<file path="src/rtl/serial_adder.sv">
// Bit-serial adder: two half adders and an OR form the bit slice,
// a carry flop links slices across cycles, LSB first.
module half_adder (
    input  logic x,
    input  logic y,
    output logic sum,
    output logic carry
);
    assign sum   = x ^ y;
    assign carry = x & y;
endmodule

module serial_adder #(
    parameter int WIDTH = 8
) (
    input  logic             clk,
    input  logic             rst_n,
    input  logic             start,
    input  logic [WIDTH-1:0] a,
    input  logic [WIDTH-1:0] b,
    input  logic             cin,
    output logic             busy,
    output logic             done,
    output logic [WIDTH-1:0] s,
    output logic             cout
);
    localparam int CW = (WIDTH > 1) ? $clog2(WIDTH) : 1;
    localparam logic [CW-1:0] LAST = CW'(WIDTH - 1);

    typedef enum logic [1:0] {IDLE, ADD, DONE} state_t;

    state_t state, state_next;

    logic [WIDTH-1:0] ra, rb, rs, rs_next;
    logic [CW-1:0]    cnt;
    logic             carry, carry_next;
    logic             p, g0, g1, sbit;

    half_adder ha0 (.x(ra[0]), .y(rb[0]), .sum(p),    .carry(g0));
    half_adder ha1 (.x(p),     .y(carry), .sum(sbit), .carry(g1));

    assign carry_next = g0 | g1;

    // Shift the new sum bit in at the top; works for WIDTH=1 too
    always_comb begin
        rs_next = rs >> 1;
        rs_next[WIDTH-1] = sbit;
    end

    always_comb begin
        state_next = state;
        unique case (state)
            IDLE:    if (start) state_next = ADD;
            ADD:     if (cnt == LAST) state_next = DONE;
            DONE:    state_next = IDLE;
            default: state_next = IDLE;
        endcase
    end

    always_ff @(posedge clk or negedge rst_n) begin
        if (!rst_n) state <= IDLE;
        else        state <= state_next;
    end

    always_ff @(posedge clk or negedge rst_n) begin
        if (!rst_n) begin
            ra    <= '0;
            rb    <= '0;
            rs    <= '0;
            cnt   <= '0;
            carry <= 1'b0;
            s     <= '0;
            cout  <= 1'b0;
        end else begin
            case (state)
                IDLE: begin
                    if (start) begin
                        ra    <= a;
                        rb    <= b;
                        carry <= cin;
                        rs    <= '0;
                        cnt   <= '0;
                    end
                end
                ADD: begin
                    carry <= carry_next;
                    rs    <= rs_next;
                    ra    <= ra >> 1;
                    rb    <= rb >> 1;
                    cnt   <= cnt + CW'(1);
                    if (cnt == LAST) begin
                        s    <= rs_next;
                        cout <= carry_next;
                    end
                end
                default: ;
            endcase
        end
    end

    assign busy = (state != IDLE);
    assign done = (state == DONE);
endmodule

</file>
<file path="config.mk">
export PLATFORM = asap7
export DESIGN_NAME = serial_adder
export DESIGN_NICKNAME = d
export VERILOG_FILES = /design/src/rtl/serial_adder.sv
export SDC_FILE = /design/constraint.sdc
export NUM_CORES = 1
export LEC_CHECK = 0
export ABC_CLOCK_PERIOD_IN_PS = 600
export BUFFER_PORTS_ARGS = -buffer_cell BUFx3_ASAP7_75t_R
export CORE_MARGIN = 3
export CORE_UTILIZATION = 61
export CORNER = TC
export DETAILED_ROUTE_END_ITERATION = 12
export GPL_ROUTABILITY_DRIVEN = 0
export PLACE_DENSITY = 0.85
export SLEW_MARGIN = 20
export SYNTH_ARGS = -nofsm -noshare
export SYNTH_HDL_FRONTEND = slang
export SYNTH_SLANG_ARGS = --single-unit
</file>
<file path="constraint.sdc">
# times in ps, capacitances in fF
create_clock -name clk -period 600 [get_ports clk]
set_clock_uncertainty 5 [all_clocks]
set_input_delay 90 -clock clk [delete_from_list [all_inputs] [get_ports clk]]
set_output_delay 90 -clock clk [all_outputs]
set_load 5 [all_outputs]
</file>
<file path="asap7_excerpts/config.mk">
# From asap7/config.mk (excerpt)
# The design's config.mk overrides what is set with ?=.
export DONT_USE_CELLS          = *x1p*_ASAP7* *xp*_ASAP7*
export DONT_USE_CELLS          += SDF* ICG*
export IO_PLACER_H             ?= M4
export IO_PLACER_V             ?= M5
export PLACE_DENSITY ?= 0.60
export MIN_ROUTING_LAYER       ?= M2
export MIN_CLK_ROUTING_LAYER   ?= M4
export MAX_ROUTING_LAYER       ?= M7
</file>
<file path="asap7_excerpts/tech.lef">
# From asap7/lef/asap7_tech_1x_201209.lef (excerpt)
LAYER M1
  TYPE ROUTING ;
  DIRECTION VERTICAL ;
  PITCH 0.036 ;
  WIDTH 0.018 ;
END M1
LAYER M2
  TYPE ROUTING ;
  DIRECTION HORIZONTAL ;
  WIDTH 0.018 ;
  PITCH 0.045 0.036 ;
END M2
LAYER M3
  TYPE ROUTING ;
  DIRECTION VERTICAL ;
  PITCH 0.036 ;
  WIDTH 0.018 ;
END M3
LAYER M4
  TYPE ROUTING ;
  DIRECTION HORIZONTAL ;
  PITCH 0.048 ;
  WIDTH 0.024 ;
END M4
LAYER M5
  TYPE ROUTING ;
  DIRECTION VERTICAL ;
  PITCH 0.048 ;
  WIDTH 0.024 ;
END M5
LAYER M6
  TYPE ROUTING ;
  DIRECTION HORIZONTAL ;
  PITCH 0.064 ;
  WIDTH 0.032 ;
END M6
LAYER M7
  TYPE ROUTING ;
  DIRECTION VERTICAL ;
  PITCH 0.064 ;
  WIDTH 0.032 ;
  TYPE ROUTING ;
  DIRECTION VERTICAL ;
END M7
# From asap7/lef/asap7sc7p5t_28_R_1x_220121a.lef (excerpt)
SITE asap7sc7p5t
  CLASS CORE ;
  SIZE 0.054 BY 0.270 ;
END asap7sc7p5t
</file>
<file path="asap7_excerpts/setRC.tcl">
# From asap7/setRC.tcl (excerpt)
# Resistance in kohm and capacitance in fF, per um of wire. Final timing uses extracted values instead.
set_layer_rc -layer M2 -resistance 4.62311E-02 -capacitance 1.84542E-01
set_layer_rc -layer M3 -resistance 3.63251E-02 -capacitance 1.53955E-01
set_layer_rc -layer M4 -resistance 2.03083E-02 -capacitance 1.89434E-01
set_layer_rc -layer M5 -resistance 1.93005E-02 -capacitance 1.71593E-01
set_layer_rc -layer M6 -resistance 1.18619E-02 -capacitance 1.76146E-01
set_layer_rc -layer M7 -resistance 1.25311E-02 -capacitance 1.47030E-01
set_wire_rc -signal -resistance 3.23151E-02 -capacitance 1.73323E-01
set_wire_rc -clock -resistance 5.13971E-02 -capacitance 1.44549E-01
</file>
<file path="asap7_excerpts/cells.lib">
/* Excerpt of the cell library that the flow read, with its values unchanged. It holds, for a
   selection of cell families, the type with the most instances after synthesis of run 1. Some cells
   of the worst setup path after synthesis of run 1 are included. Delay tables are given for some
   arcs of that path. All files have the units and conditions of the first. Other cells, attributes
   and tables are omitted. */
/* asap7/lib/NLDM/asap7sc7p5t_AO_RVT_TT_nldm_211120.lib.gz */
library (asap7sc7p5t_AO_RVT_TT_nldm_211120) {
  delay_model : table_lookup;
  capacitive_load_unit (1,ff);
  leakage_power_unit : "1pW";
  time_unit : "1ps";
  voltage_unit : "1V";
  input_threshold_pct_fall : 50;
  input_threshold_pct_rise : 50;
  nom_temperature : 25;
  nom_voltage : 0.7;
  output_threshold_pct_fall : 50;
  output_threshold_pct_rise : 50;
  slew_lower_threshold_pct_fall : 10;
  slew_lower_threshold_pct_rise : 10;
  slew_upper_threshold_pct_fall : 90;
  slew_upper_threshold_pct_rise : 90;
  operating_conditions (PVT_0P7V_25C) {
    process : 1;
    temperature : 25;
    voltage : 0.7;
  }
  cell (AOI21x1_ASAP7_75t_R) {
    area : 0.11664;
    leakage_power () {
      value : 126.959;
    }
    pin (Y) {
      direction : output;
      function : "(!A1 * !B) + (!A2 * !B)";
    }
    pin (A1) {
      direction : input;
      capacitance : 1.11252;
      rise_capacitance : 1.09883;
      fall_capacitance : 1.11252;
    }
    pin (A2) {
      direction : input;
      capacitance : 0.963289;
      rise_capacitance : 0.963289;
      fall_capacitance : 0.962465;
    }
    pin (B) {
      direction : input;
      capacitance : 1.13437;
      rise_capacitance : 1.13437;
      fall_capacitance : 1.1324;
    }
  }
}
/* asap7/lib/NLDM/asap7sc7p5t_INVBUF_RVT_TT_nldm_220122.lib.gz */
library (asap7sc7p5t_INVBUF_RVT_TT_nldm_211120) {
  lu_table_template (delay_template_7x7_x1) {
    variable_1 : input_net_transition;
    variable_2 : total_output_net_capacitance;
  }
  cell (BUFx4f_ASAP7_75t_R) {
    area : 0.11664;
    pin (Y) {
      direction : output;
      function : "A";
      timing () {
        related_pin : "A";
        timing_sense : positive_unate;
        timing_type : combinational;
        cell_fall (delay_template_7x7_x1) {
          index_1 ("5, 10, 20, 40, 80, 160, 320");
          index_2 ("2.88, 5.76, 11.52, 23.04, 46.08, 92.16, 184.32");
          values ( \
            "17.5583, 20.5875, 25.786, 35.4786, 54.4053, 92.0389, 167.31", \
            "19.3682, 22.2991, 27.5197, 37.2111, 56.1482, 93.8248, 169.025", \
            "22.941, 25.9408, 31.1485, 40.7929, 59.7147, 97.3682, 172.606", \
            "29.1482, 32.2832, 37.5894, 47.3104, 66.2207, 103.872, 179.093", \
            "37.6572, 41.0096, 46.4767, 56.3074, 75.2479, 112.885, 188.077", \
            "49.3272, 53.0293, 58.8719, 68.9032, 87.8997, 125.603, 200.791", \
            "65.1714, 69.4228, 75.8664, 86.4103, 105.288, 142.726, 217.684" \
          );
        }
      }
    }
    pin (A) {
      direction : input;
      capacitance : 1.00419;
      rise_capacitance : 1.00419;
      fall_capacitance : 1.00375;
    }
  }
  cell (INVx1_ASAP7_75t_R) {
    area : 0.04374;
    leakage_power () {
      value : 51.1588;
    }
    pin (Y) {
      direction : output;
      function : "!A";
    }
    pin (A) {
      direction : input;
      capacitance : 0.619928;
      rise_capacitance : 0.619928;
      fall_capacitance : 0.619647;
    }
  }
}
/* asap7/lib/NLDM/asap7sc7p5t_OA_RVT_TT_nldm_211120.lib.gz */
library (asap7sc7p5t_OA_RVT_TT_nldm_211120) {
  cell (OA211x2_ASAP7_75t_R) {
    area : 0.11664;
    leakage_power () {
      value : 158.446;
    }
    pin (Y) {
      direction : output;
      function : "(A1 * B * C) + (A2 * B * C)";
    }
    pin (A1) {
      direction : input;
      capacitance : 0.488092;
      rise_capacitance : 0.483123;
      fall_capacitance : 0.488092;
    }
    pin (A2) {
      direction : input;
      capacitance : 0.516908;
      rise_capacitance : 0.516651;
      fall_capacitance : 0.516908;
    }
    pin (B) {
      direction : input;
      capacitance : 0.393812;
      rise_capacitance : 0.393812;
      fall_capacitance : 0.387549;
    }
    pin (C) {
      direction : input;
      capacitance : 0.404454;
      rise_capacitance : 0.404454;
      fall_capacitance : 0.395856;
    }
  }
}
/* asap7/lib/NLDM/asap7sc7p5t_SEQ_RVT_TT_nldm_220123.lib */
library (asap7sc7p5t_SEQ_RVT_TT_nldm_220123) {
  lu_table_template (delay_template_7x7) {
    variable_1 : input_net_transition;
    variable_2 : total_output_net_capacitance;
  }
  cell (DFFASRHQNx1_ASAP7_75t_R) {
    area : 0.37908;
    leakage_power () {
      value : 288.555;
    }
    pin (QN) {
      direction : output;
      function : "IQN";
      timing () {
        related_pin : "CLK";
        timing_sense : non_unate;
        timing_type : rising_edge;
        cell_fall (delay_template_7x7) {
          index_1 ("5, 10, 20, 40, 80, 160, 320");
          index_2 ("0.72, 1.44, 2.88, 5.76, 11.52, 23.04, 46.08");
          values ( \
            "52.3163, 58.133, 67.2161, 80.6453, 102.26, 141.037, 216.121", \
            "54.0278, 59.8579, 68.9454, 82.3745, 103.994, 142.767, 217.848", \
            "57.3852, 63.2169, 72.3062, 85.7377, 107.359, 146.133, 221.215", \
            "63.0432, 68.8819, 77.9739, 91.4094, 113.046, 151.79, 226.828", \
            "71.2421, 77.1001, 86.1947, 99.6339, 121.274, 160.028, 235.072", \
            "82.509, 88.3227, 97.4044, 110.844, 132.466, 171.227, 246.26", \
            "97.6352, 103.419, 112.47, 125.896, 147.549, 186.348, 261.403" \
          );
        }
      }
    }
    pin (CLK) {
      direction : input;
      capacitance : 0.462899;
      rise_capacitance : 0.462899;
      fall_capacitance : 0.461096;
    }
    pin (D) {
      direction : input;
      capacitance : 0.561679;
      rise_capacitance : 0.561679;
      fall_capacitance : 0.558755;
    }
    pin (RESETN) {
      direction : input;
      capacitance : 0.73979;
      rise_capacitance : 0.73979;
      fall_capacitance : 0.737324;
    }
    pin (SETN) {
      direction : input;
      capacitance : 1.07945;
      rise_capacitance : 1.07724;
      fall_capacitance : 1.07945;
    }
    ff (IQN,IQNN) {
      clear : "!SETN";
      clocked_on : "CLK";
      next_state : "!D";
      preset : "!RESETN";
    }
  }
}
</file>
Use of the excerpt's cells after synthesis of run 1:

Instances and area
* DFFASRHQNx1: number 38, total area 14.405 um^2
* INVx1: number 29, total area 1.268 um^2
* AOI21x1: number 16, total area 1.866 um^2
* OA211x2: number 15, total area 1.750 um^2
* BUFx4f: number 1, total area 0.117 um^2
* other types (20): number 79, total area 8.544 um^2
* total: number 178, total area 27.950 um^2

Worst setup path after synthesis of run 1, arc by arc:

Ideal clock, no wire load.

* kind: reg2out
* clock arrival at the launching flip-flop: 0.0 ps

Arc by arc
* DFFASRHQNx1: pins CLK -> QN, edges rise -> fall, slew at the input 0.0 ps, fanout 2, load capacitance 2.97 fF, arc delay 65.9 ps, arrival at the output 65.9 ps
* BUFx6f: pins A -> Y, edges fall -> fall, slew at the input 38.7 ps, fanout 10, load capacitance 6.31 fF, arc delay 29.6 ps, arrival at the output 95.5 ps
* BUFx4f: pins A -> Y, edges fall -> fall, slew at the input 12.9 ps, fanout 10, load capacitance 6.09 fF, arc delay 23.6 ps, arrival at the output 119.1 ps
* NAND2x1: pins A -> Y, edges fall -> rise, slew at the input 14.9 ps, fanout 1, load capacitance 5.00 fF, arc delay 31.1 ps, arrival at the output 150.3 ps

* arrival time: 150.3 ps
* data required time: 505.0 ps
* slack: 354.7 ps

==> results of run 1 <==
==> cell families (layout without fill, tap and decap cells) <==
family          after synthesis  in the layout  share of synthesized area (%)
compound gates               60             60                           24.6
buf+inv                      42             69                           11.3
flops                        38             38                           51.5
simple gates                 36             36                           11.7
fa+ha+maj                     1              1                          0.730
other cells                   1             38                          0.156
==> sequential cells by signal, summed over array words and instances, names as in the netlist <==
signal,count
rs,7
ra,8
state,2
carry,1
rb,8
cnt,3
cout,1
s,8
==> worst paths after layout <==
check                                     start                 end  slack, ps  depth (start not counted)
max                        state[0]$_DFFE_PN0P_                done        251                          2
min                                       rst_n    s[5]$_DFFE_PN0P_         37                          1
max reg2reg                state[0]$_DFFE_PN0P_  cnt[1]$_DFFE_PN0P_        263                          4
min reg2reg                   ra[3]$_DFFE_PN0P_   ra[3]$_DFFE_PN0P_         50                          1
max in group asynchronous                 rst_n   rb[7]$_DFFE_PN0P_        515                          1
min in group clk              ra[3]$_DFFE_PN0P_   ra[3]$_DFFE_PN0P_         50                          1
==> per-layer routing <==
metal | global-route usage, % | up-vias | routed length [um] | part of all wire, %
M1 | - | 677 | - | -
M2 | 7.91 | 1016 | 178 | 36
M3 | 6.49 | 92 | 227 | 45
M4 | 2.66 | 20 | 64 | 13
M5 | 1.72 | 0 | 28 | 5.6
M6 | 0 | 0 | 0 | 0
M7 | 0 | - | 0 | 0
==> cells in the final DEF (no fill, tap or decap) <==
| cell type | netlist | layout |
|---|---|---|
| FAx1 | 1 | 1 |
| INVx8 | 1 | 1 |
| OAI21x1 | 3 | 3 |
| NOR3x1 | 1 | 1 |
| AOI21x1 | 16 | 16 |
| BUFx3 | 2 | 30 |
| NAND2x1 | 12 | 12 |
| BUFx10 | 0 | 1 |
| OA21x2 | 15 | 15 |
| BUFx2 | 2 | 5 |
| TIEHIx1 | 1 | 38 |
| NOR2x1 | 2 | 2 |
| AND3x1 | 3 | 3 |
| OR2x2 | 1 | 1 |
| AO21x1 | 4 | 4 |
| INVx1 | 29 | 29 |
| AND2x4 | 1 | 1 |
| DFFASRHQNx1 | 38 | 38 |
| AND2x2 | 1 | 1 |
| OR3x1 | 15 | 15 |
| INVx4 | 0 | 1 |
| INVx3 | 1 | 1 |
| BUFx8 | 0 | 1 |
| OA211x2 | 15 | 15 |
| OAI22x1 | 7 | 7 |
==> critical path, delay by kind of cell (launching register included) <==
kind | cells | cell delay, ps
flip-flops | 1 | 124
buffers and inverters | 1 | 24
AND/OR/NAND/NOR | 1 | 48
==> cell type report <==
type / instances / area share (%)
inverters: 31 / 4.54
flip-flops and latches: 38 / 44.0
multi-input cells: 97 / 31.6
clock inverters: 1 / 0.267
repair buffers: 30 / 8.01
well taps: 48 / 4.27
tie cells: 38 / 5.07
clock buffers: 7 / 2.27
==> through the flow <==
| stage | setup WS (ps) | utilization (%) |
|---|---|---|
| final | 251 | 75.5 |
| after CTS | 250 | 75.5 |
| after detailed placement | 268 | 73.6 |
| after floorplan | 355 | - |
| after global placement | 271 | 73.6 |
| after global routing | 242 | 75.5 |
==> report_power, final <==
part	internal, W	switching, W	leakage [nW]	total (W)
clock	0.0000218	0.0000256	0.989	0.0000474
combinational	0.000101	0.000108	12.5	0.000209
sequential	0.000127	0.0000361	6.59	0.000163
total	0.000250	0.000169	20.0	0.000420
==> impl_metrics.toml, run 1 <==
[global_routing]
grt_max_degree = 39
first_global_vias = 1672
track_usage_pct = 3.79
grt_pass1_wl_um = 808
overflow = 0

[synth]
synth_cell_types = 25
synth_area_leaders = "DFFASRHQNx1, AOI21x1, OA211x2"
yosysWarnings = 1
ys_seq_area_share_pct = 51.5
synth.most_common_cell = "DFFASRHQNx1"
synth_top_area_share_pct = 51.5
yosys-top-cells-count = "DFFASRHQNx1, INVx1, AOI21x1"
synth_seq_cells = 38
syn_avg_cell_area_um2 = 0.157
synthArstFlopShare_pct = 100
syn-cell-area_um2 = 28.0
synthFlopType = "DFFASRHQNx1"
yosysTopAreaCell = "DFFASRHQNx1"
synth_cells = 178

[worst_setup_path]
cp_max_fo = 20
endpoint_kind = "primary output"
worstPathCellList = "AND2x2 > BUFx3"
worst-endpoint-arrival_ps = 254
critPathKind = "reg2out"
max_stage_delay_ps = 124
slowest_stage = "DFFASRHQNx1"
crit_required_ps = 505
start_kind = "register"

[timing]
max_freq_mhz = 2870
tightestPinTransition_ps = 191
slew_violations = 0
slew_headroom_pct = 40.3
finalHoldViolCount = 0
holdWs_ps = 37.4
fin_tns_setup_ps = 0
period_share_pct = 58.1
period_minus_slack_ps = 349
final-setup-viol-count = 0
grt_setup_unrepaired = "false"

[finish]
fillers = 233
fin_cells = 290
final_cell_area_um2 = 32.8
fin_nets = 262
multi_input_area_um2 = 10.4
syn2layout_area_growth_pct = 17.2
layout-drive-gt1-share_pct = 30.2
register_area_um2 = 14.4
n_antenna_cell = 0

[placed_design]
place_hpwl_um = 360
dp.cells = 282
place_area_um2 = 31.9
numPortBuffers = 30

[die]
rows = 24
pin_count = 31
fp.dieH_um = 12.8
start_util_pct = 64.4
die_area_um2 = 163
coreArea_um2 = 43.4
die_w_um = 12.8

[clock_tree]
ctsResizeCount = 0
postCtsSetupBuffers = 0
ctsHoldBuffers = 0
cts_sinks = 38
cts_tree = "built"
clk_latency_ps = 54
cts_made_buffers = 5
h-tree-depth = 2
path_clk_slew_ps = 38
cts-root-buf = "BUFx2"
cts_max_path_buffers = 2

[route]
detail-route-antenna-nets = 0
drc = 0
wl_per_cell_um = 1.72
firstDrtPassIters = 4
via_per_inst = 6.22
drt-initial-drc-count = 68
wirelength_um = 499
num_vias = 1805

[outcome]
status = "finished clean"

[power_and_ir_drop]
pwr_density_cell_nw_per_um2 = 12800
irDropWorstVdd_mv = 2.74
power_w = 0.000420
power_leakage_nw = 20.0

[run]
maxCapViolations = 0

[min_path]
hold_class = "in2async"
No activity file was read; power rests on OpenSTA's default activity.
==> run 2, diff against run 1 <==
ABC_CLOCK_PERIOD_IN_PS = 339   (was 600)
CORE_UTILIZATION = 57   (was 61)
PLACE_DENSITY = 0.81   (was 0.85)
clock period = 339 ps   (was 600 ps; I/O delays follow)
==> impl_metrics.toml, run 2 (synthesis results as in run 1) <==
[outcome]
status = "finished clean"

[route]
m2Wirelength_um = 189
firstDrtPassIters = 4
num_vias = 1774
drt-initial-drc-count = 57
detail-route-antenna-nets = 0
dr_wl_m3_um = 222
wirelength_um = 503
maxUsedRoutingLayer = "M5"
m4_length_um = 56
drc = 0
via_per_inst = 5.95
wl_per_cell_um = 1.69

[finish]
final_cell_mix = "DFFASRHQNx1, TIEHIx1, BUFx3"
top_regs = "ra: 8 flops, rb: 8 flops, s: 8 flops"
fillers = 263
layout-drive-gt1-share_pct = 31.9
n_antenna_cell = 0
final_cell_area_um2 = 33.1
syn2layout_area_growth_pct = 18.5
fin_nets = 268

[worst_setup_path]
start_kind = "register"
slowest_stage = "DFFASRHQNx1"
cp_top_family = "flip-flops"
r2r_slack_ps = 67
worstPathCellList = "BUFx3 > INVx8 > AND2x2 > BUFx3"
crit_required_ps = 283
critPathKind = "reg2out"
crit_buf_inv = 3
worst-endpoint-arrival_ps = 245
max_stage_delay_ps = 87
cp_max_fo = 18
crit_path_frequent_cell = "BUFx3"
endpoint_kind = "primary output"

[die]
start_util_pct = 59.4
coreArea_um2 = 47.0
pin_count = 31
rows = 25
die_area_um2 = 169
fp.dieH_um = 13.0
die_w_um = 13.0

[clock_tree]
cts_tree = "built"
cts_max_path_buffers = 2
path_clk_slew_ps = 39
ctsResizeCount = 0
cts_sinks = 38
h-tree-depth = 2
cts-root-buf = "BUFx2"
ctsHoldBuffers = 1
postCtsSetupBuffers = 0
cts_made_buffers = 5
clk_latency_ps = 54

[power_and_ir_drop]
pwr_density_cell_nw_per_um2 = 22100
irDropWorstVdd_mv = 4.88
power_leakage_nw = 20.5

[global_routing]
grt_pass1_wl_um = 821
first_global_vias = 1677
grt_max_degree = 39
overflow = 0
track_usage_pct = 3.78

[timing]
finalHoldViolCount = 0
grt_setup_unrepaired = "false"
final-setup-viol-count = 0
slew_headroom_pct = 61.5
max_freq_mhz = 3320
slew_violations = 0
period_minus_slack_ps = 301
fin_tns_setup_ps = 0
tightestPinTransition_ps = 123
period_share_pct = 88.8

[run]
maxCapViolations = 0

[min_path]
hold_class = "in2async"

[placed_design]
place_area_um2 = 32.4
place_hpwl_um = 376
numPortBuffers = 30
-- run 2: worst paths after layout --
| path | cells after the start | from | to |
|---|---|---|---|
| max | 4 | state[1]$_DFFE_PN0P_ | done |
| min | 2 | rst_n | s[5]$_DFFE_PN0P_ |
| max reg2reg | 4 | state[1]$_DFFE_PN0P_ | rb[6]$_DFFE_PN0P_ |
| min reg2reg | 1 | rb[2]$_DFFE_PN0P_ | rb[2]$_DFFE_PN0P_ |
| max in group asynchronous | 2 | rst_n | cnt[1]$_DFFE_PN0P_ |
| min in group clk | 4 | a[6] | ra[6]$_DFFE_PN0P_ |
-- run 2: worst reg2reg max path, stage delays in order, from the launching register on --
cell	delay, ps
DFFASRHQNx1	87
BUFx3	40
OA21x2	49
OA211x2	57
AOI21x1	14
-- run 2: stage by stage --
stage,hold slack [ps],power (W),cells,util [%],worst slack (ps)
floorplan,24.7,0.000633,215,-,114
global placement,51.9,0.000669,289,69.0,74.2
detailed placement,52.9,0.000674,289,69.0,73.5
finish,12.5,0.000732,298,70.4,37.9
global route,12.6,0.000763,298,70.4,27.6
CTS,14.3,0.000736,298,70.4,36.8
-- run 2: area by class of cell --
cell class / count / area [um^2] / share of cell area [%]
Multi-Input combinational cell: 97 / 10.4 / 31.3
Sequential cell: 38 / 14.4 / 43.5
Tap cell: 50 / 1.46 / 4.40
Clock inverter: 3 / 0.248 / 0.749
Inverter: 31 / 1.49 / 4.49
Timing Repair Buffer: 36 / 3.13 / 9.47
Tie cell: 38 / 1.66 / 5.02
Clock buffer: 5 / 0.365 / 1.10
-- run 2: power breakdown --
group           total, W  internal [W]  switching, W
registers       0.000278      0.000225     0.0000527
clock network  0.0000659     0.0000191     0.0000468
logic           0.000389      0.000185      0.000204
-- run 2: metal layers --
layer	GRT usage [%]	up-vias
M4	1.95	22
M5	1.77	0
M1	-	689
M2	8.21	971
M6	0	0
M7	0	-
M3	6.66	92
==> run 3, diff against run 2 <==
ABC_CLOCK_PERIOD_IN_PS = 370   (was 339)
CORE_UTILIZATION = 61   (was 57)
PLACE_DENSITY = 0.85   (was 0.81)
clock period = 370 ps   (was 339 ps; I/O delays follow)
==> impl_metrics.toml, run 3 (synthesis results as in run 1) <==
[outcome]
status = "finished clean"

[timing]
max_freq_mhz = 3240
grt_setup_unrepaired = "false"
period_minus_slack_ps = 308
period_share_pct = 83.3
slew_violations = 0
fin_tns_setup_ps = 0
tightestPinTransition_ps = 193
finalHoldViolCount = 0
slew_headroom_pct = 39.8
final-setup-viol-count = 0

[global_routing]
first_global_vias = 1651
track_usage_pct = 3.76
overflow = 0
grt_pass1_wl_um = 798
grt_max_degree = 39

[worst_setup_path]
slowest_stage = "DFFASRHQNx1"
crit_required_ps = 310
critPathKind = "reg2out"
worstReg2RegEnd = "cnt[1]$_DFFE_PN0P_"
r2r_cells = 3
r2r-start = "state[1]$_DFFE_PN0P_"
max_stage_delay_ps = 112
r2r_slack_ps = 77
cp_max_fo = 18
worstPathCellList = "INVx8 > AND2x2 > BUFx3"
endpoint_kind = "primary output"
worst-endpoint-arrival_ps = 248
start_kind = "register"
cp_top_family = "flip-flops"
crit_buf_inv = 2

[finish]
fillers = 231
n_antenna_cell = 0
layout-drive-gt1-share_pct = 30.2
final_cell_area_um2 = 32.8
register_area_um2 = 14.4
fin_nets = 263
top_regs = "ra: 8 flops, rb: 8 flops, s: 8 flops"
syn2layout_area_growth_pct = 17.3
multi_input_area_um2 = 10.4
final_cell_mix = "DFFASRHQNx1, TIEHIx1, BUFx3"

[route]
firstDrtPassIters = 3
num_vias = 1808
wirelength_um = 487
detail-route-antenna-nets = 0
drc = 0
via_per_inst = 6.23
wl_per_cell_um = 1.68
drt-initial-drc-count = 59

[placed_design]
place_hpwl_um = 362
place_area_um2 = 32.0
numPortBuffers = 30

[min_path]
hold_class = "in2async"

[die]
pin_count = 31
start_util_pct = 64.4
coreArea_um2 = 43.4
rows = 24
die_w_um = 12.8
die_area_um2 = 163
fp.dieH_um = 12.8

[clock_tree]
cts_sinks = 38
cts_tree = "built"
cts_made_buffers = 5
h-tree-depth = 2
ctsResizeCount = 0
cts-root-buf = "BUFx2"
postCtsSetupBuffers = 0
cts_max_path_buffers = 2
path_clk_slew_ps = 33
ctsHoldBuffers = 0
clk_latency_ps = 51

[run]
maxCapViolations = 0

[power_and_ir_drop]
pwr_density_cell_nw_per_um2 = 20700
power_leakage_nw = 20.1
irDropWorstVdd_mv = 5.21
run 3: cell type report:
| cell class | count | area share, % |
|---|---|---|
| tie | 38 | 5.07 |
| clock buffer | 7 | 2.36 |
| inverter | 31 | 4.54 |
| timing repair buffer | 31 | 8.27 |
| tap | 48 | 4.27 |
| sequential | 38 | 43.9 |
| multi-input combinational | 97 | 31.6 |
run 3: metrics by stage:
step           std cells  util (%)  total power, W  setup WS (ps)  hold WS (ps)
3_5_place_dp         283      73.8        0.000611           82.5          53.0
6_report             290      75.6        0.000678           61.8          6.99
5_1_grt              290      75.6        0.000705           53.8          5.39
4_1_cts              290      75.6        0.000683           61.8          8.39
2_1_floorplan        215         -        0.000580            145          29.3
3_3_place_gp         283      73.8        0.000607           87.0          52.3
run 3: worst max-delay path by stage:
stage / cells past startpoint / endpoint / startpoint
final: 3 / done / state[1]$_DFFE_PN0P_
after global routing: 3 / done / state[1]$_DFFE_PN0P_
after CTS: 3 / done / state[1]$_DFFE_PN0P_
after detailed placement: 3 / cnt[1]$_DFFE_PN0P_ / state[1]$_DFFE_PN0P_
after global placement: 3 / cnt[1]$_DFFE_PN0P_ / state[1]$_DFFE_PN0P_
after floorplan: 5 / carry$_DFFE_PN0P_ / state[0]$_DFFE_PN0P_
run 3: routing by layer:
metal / track usage [%] / up-vias / wire, um
M4: 2.92 / 19 / 77
M6: 0 / 0 / 0
M2: 7.69 / 999 / 159
M5: 1.30 / 0 / 23
M1: - / 678 / -
M7: 0 / - / 0
M3: 6.63 / 112 / 227
run 3: report_power, final:
group	switching (W)	internal [W]	total [W]
clock	0.0000375	0.0000364	0.0000739
combinational	0.000181	0.000165	0.000346
sequential	0.0000514	0.000206	0.000258
total	0.000270	0.000408	0.000678
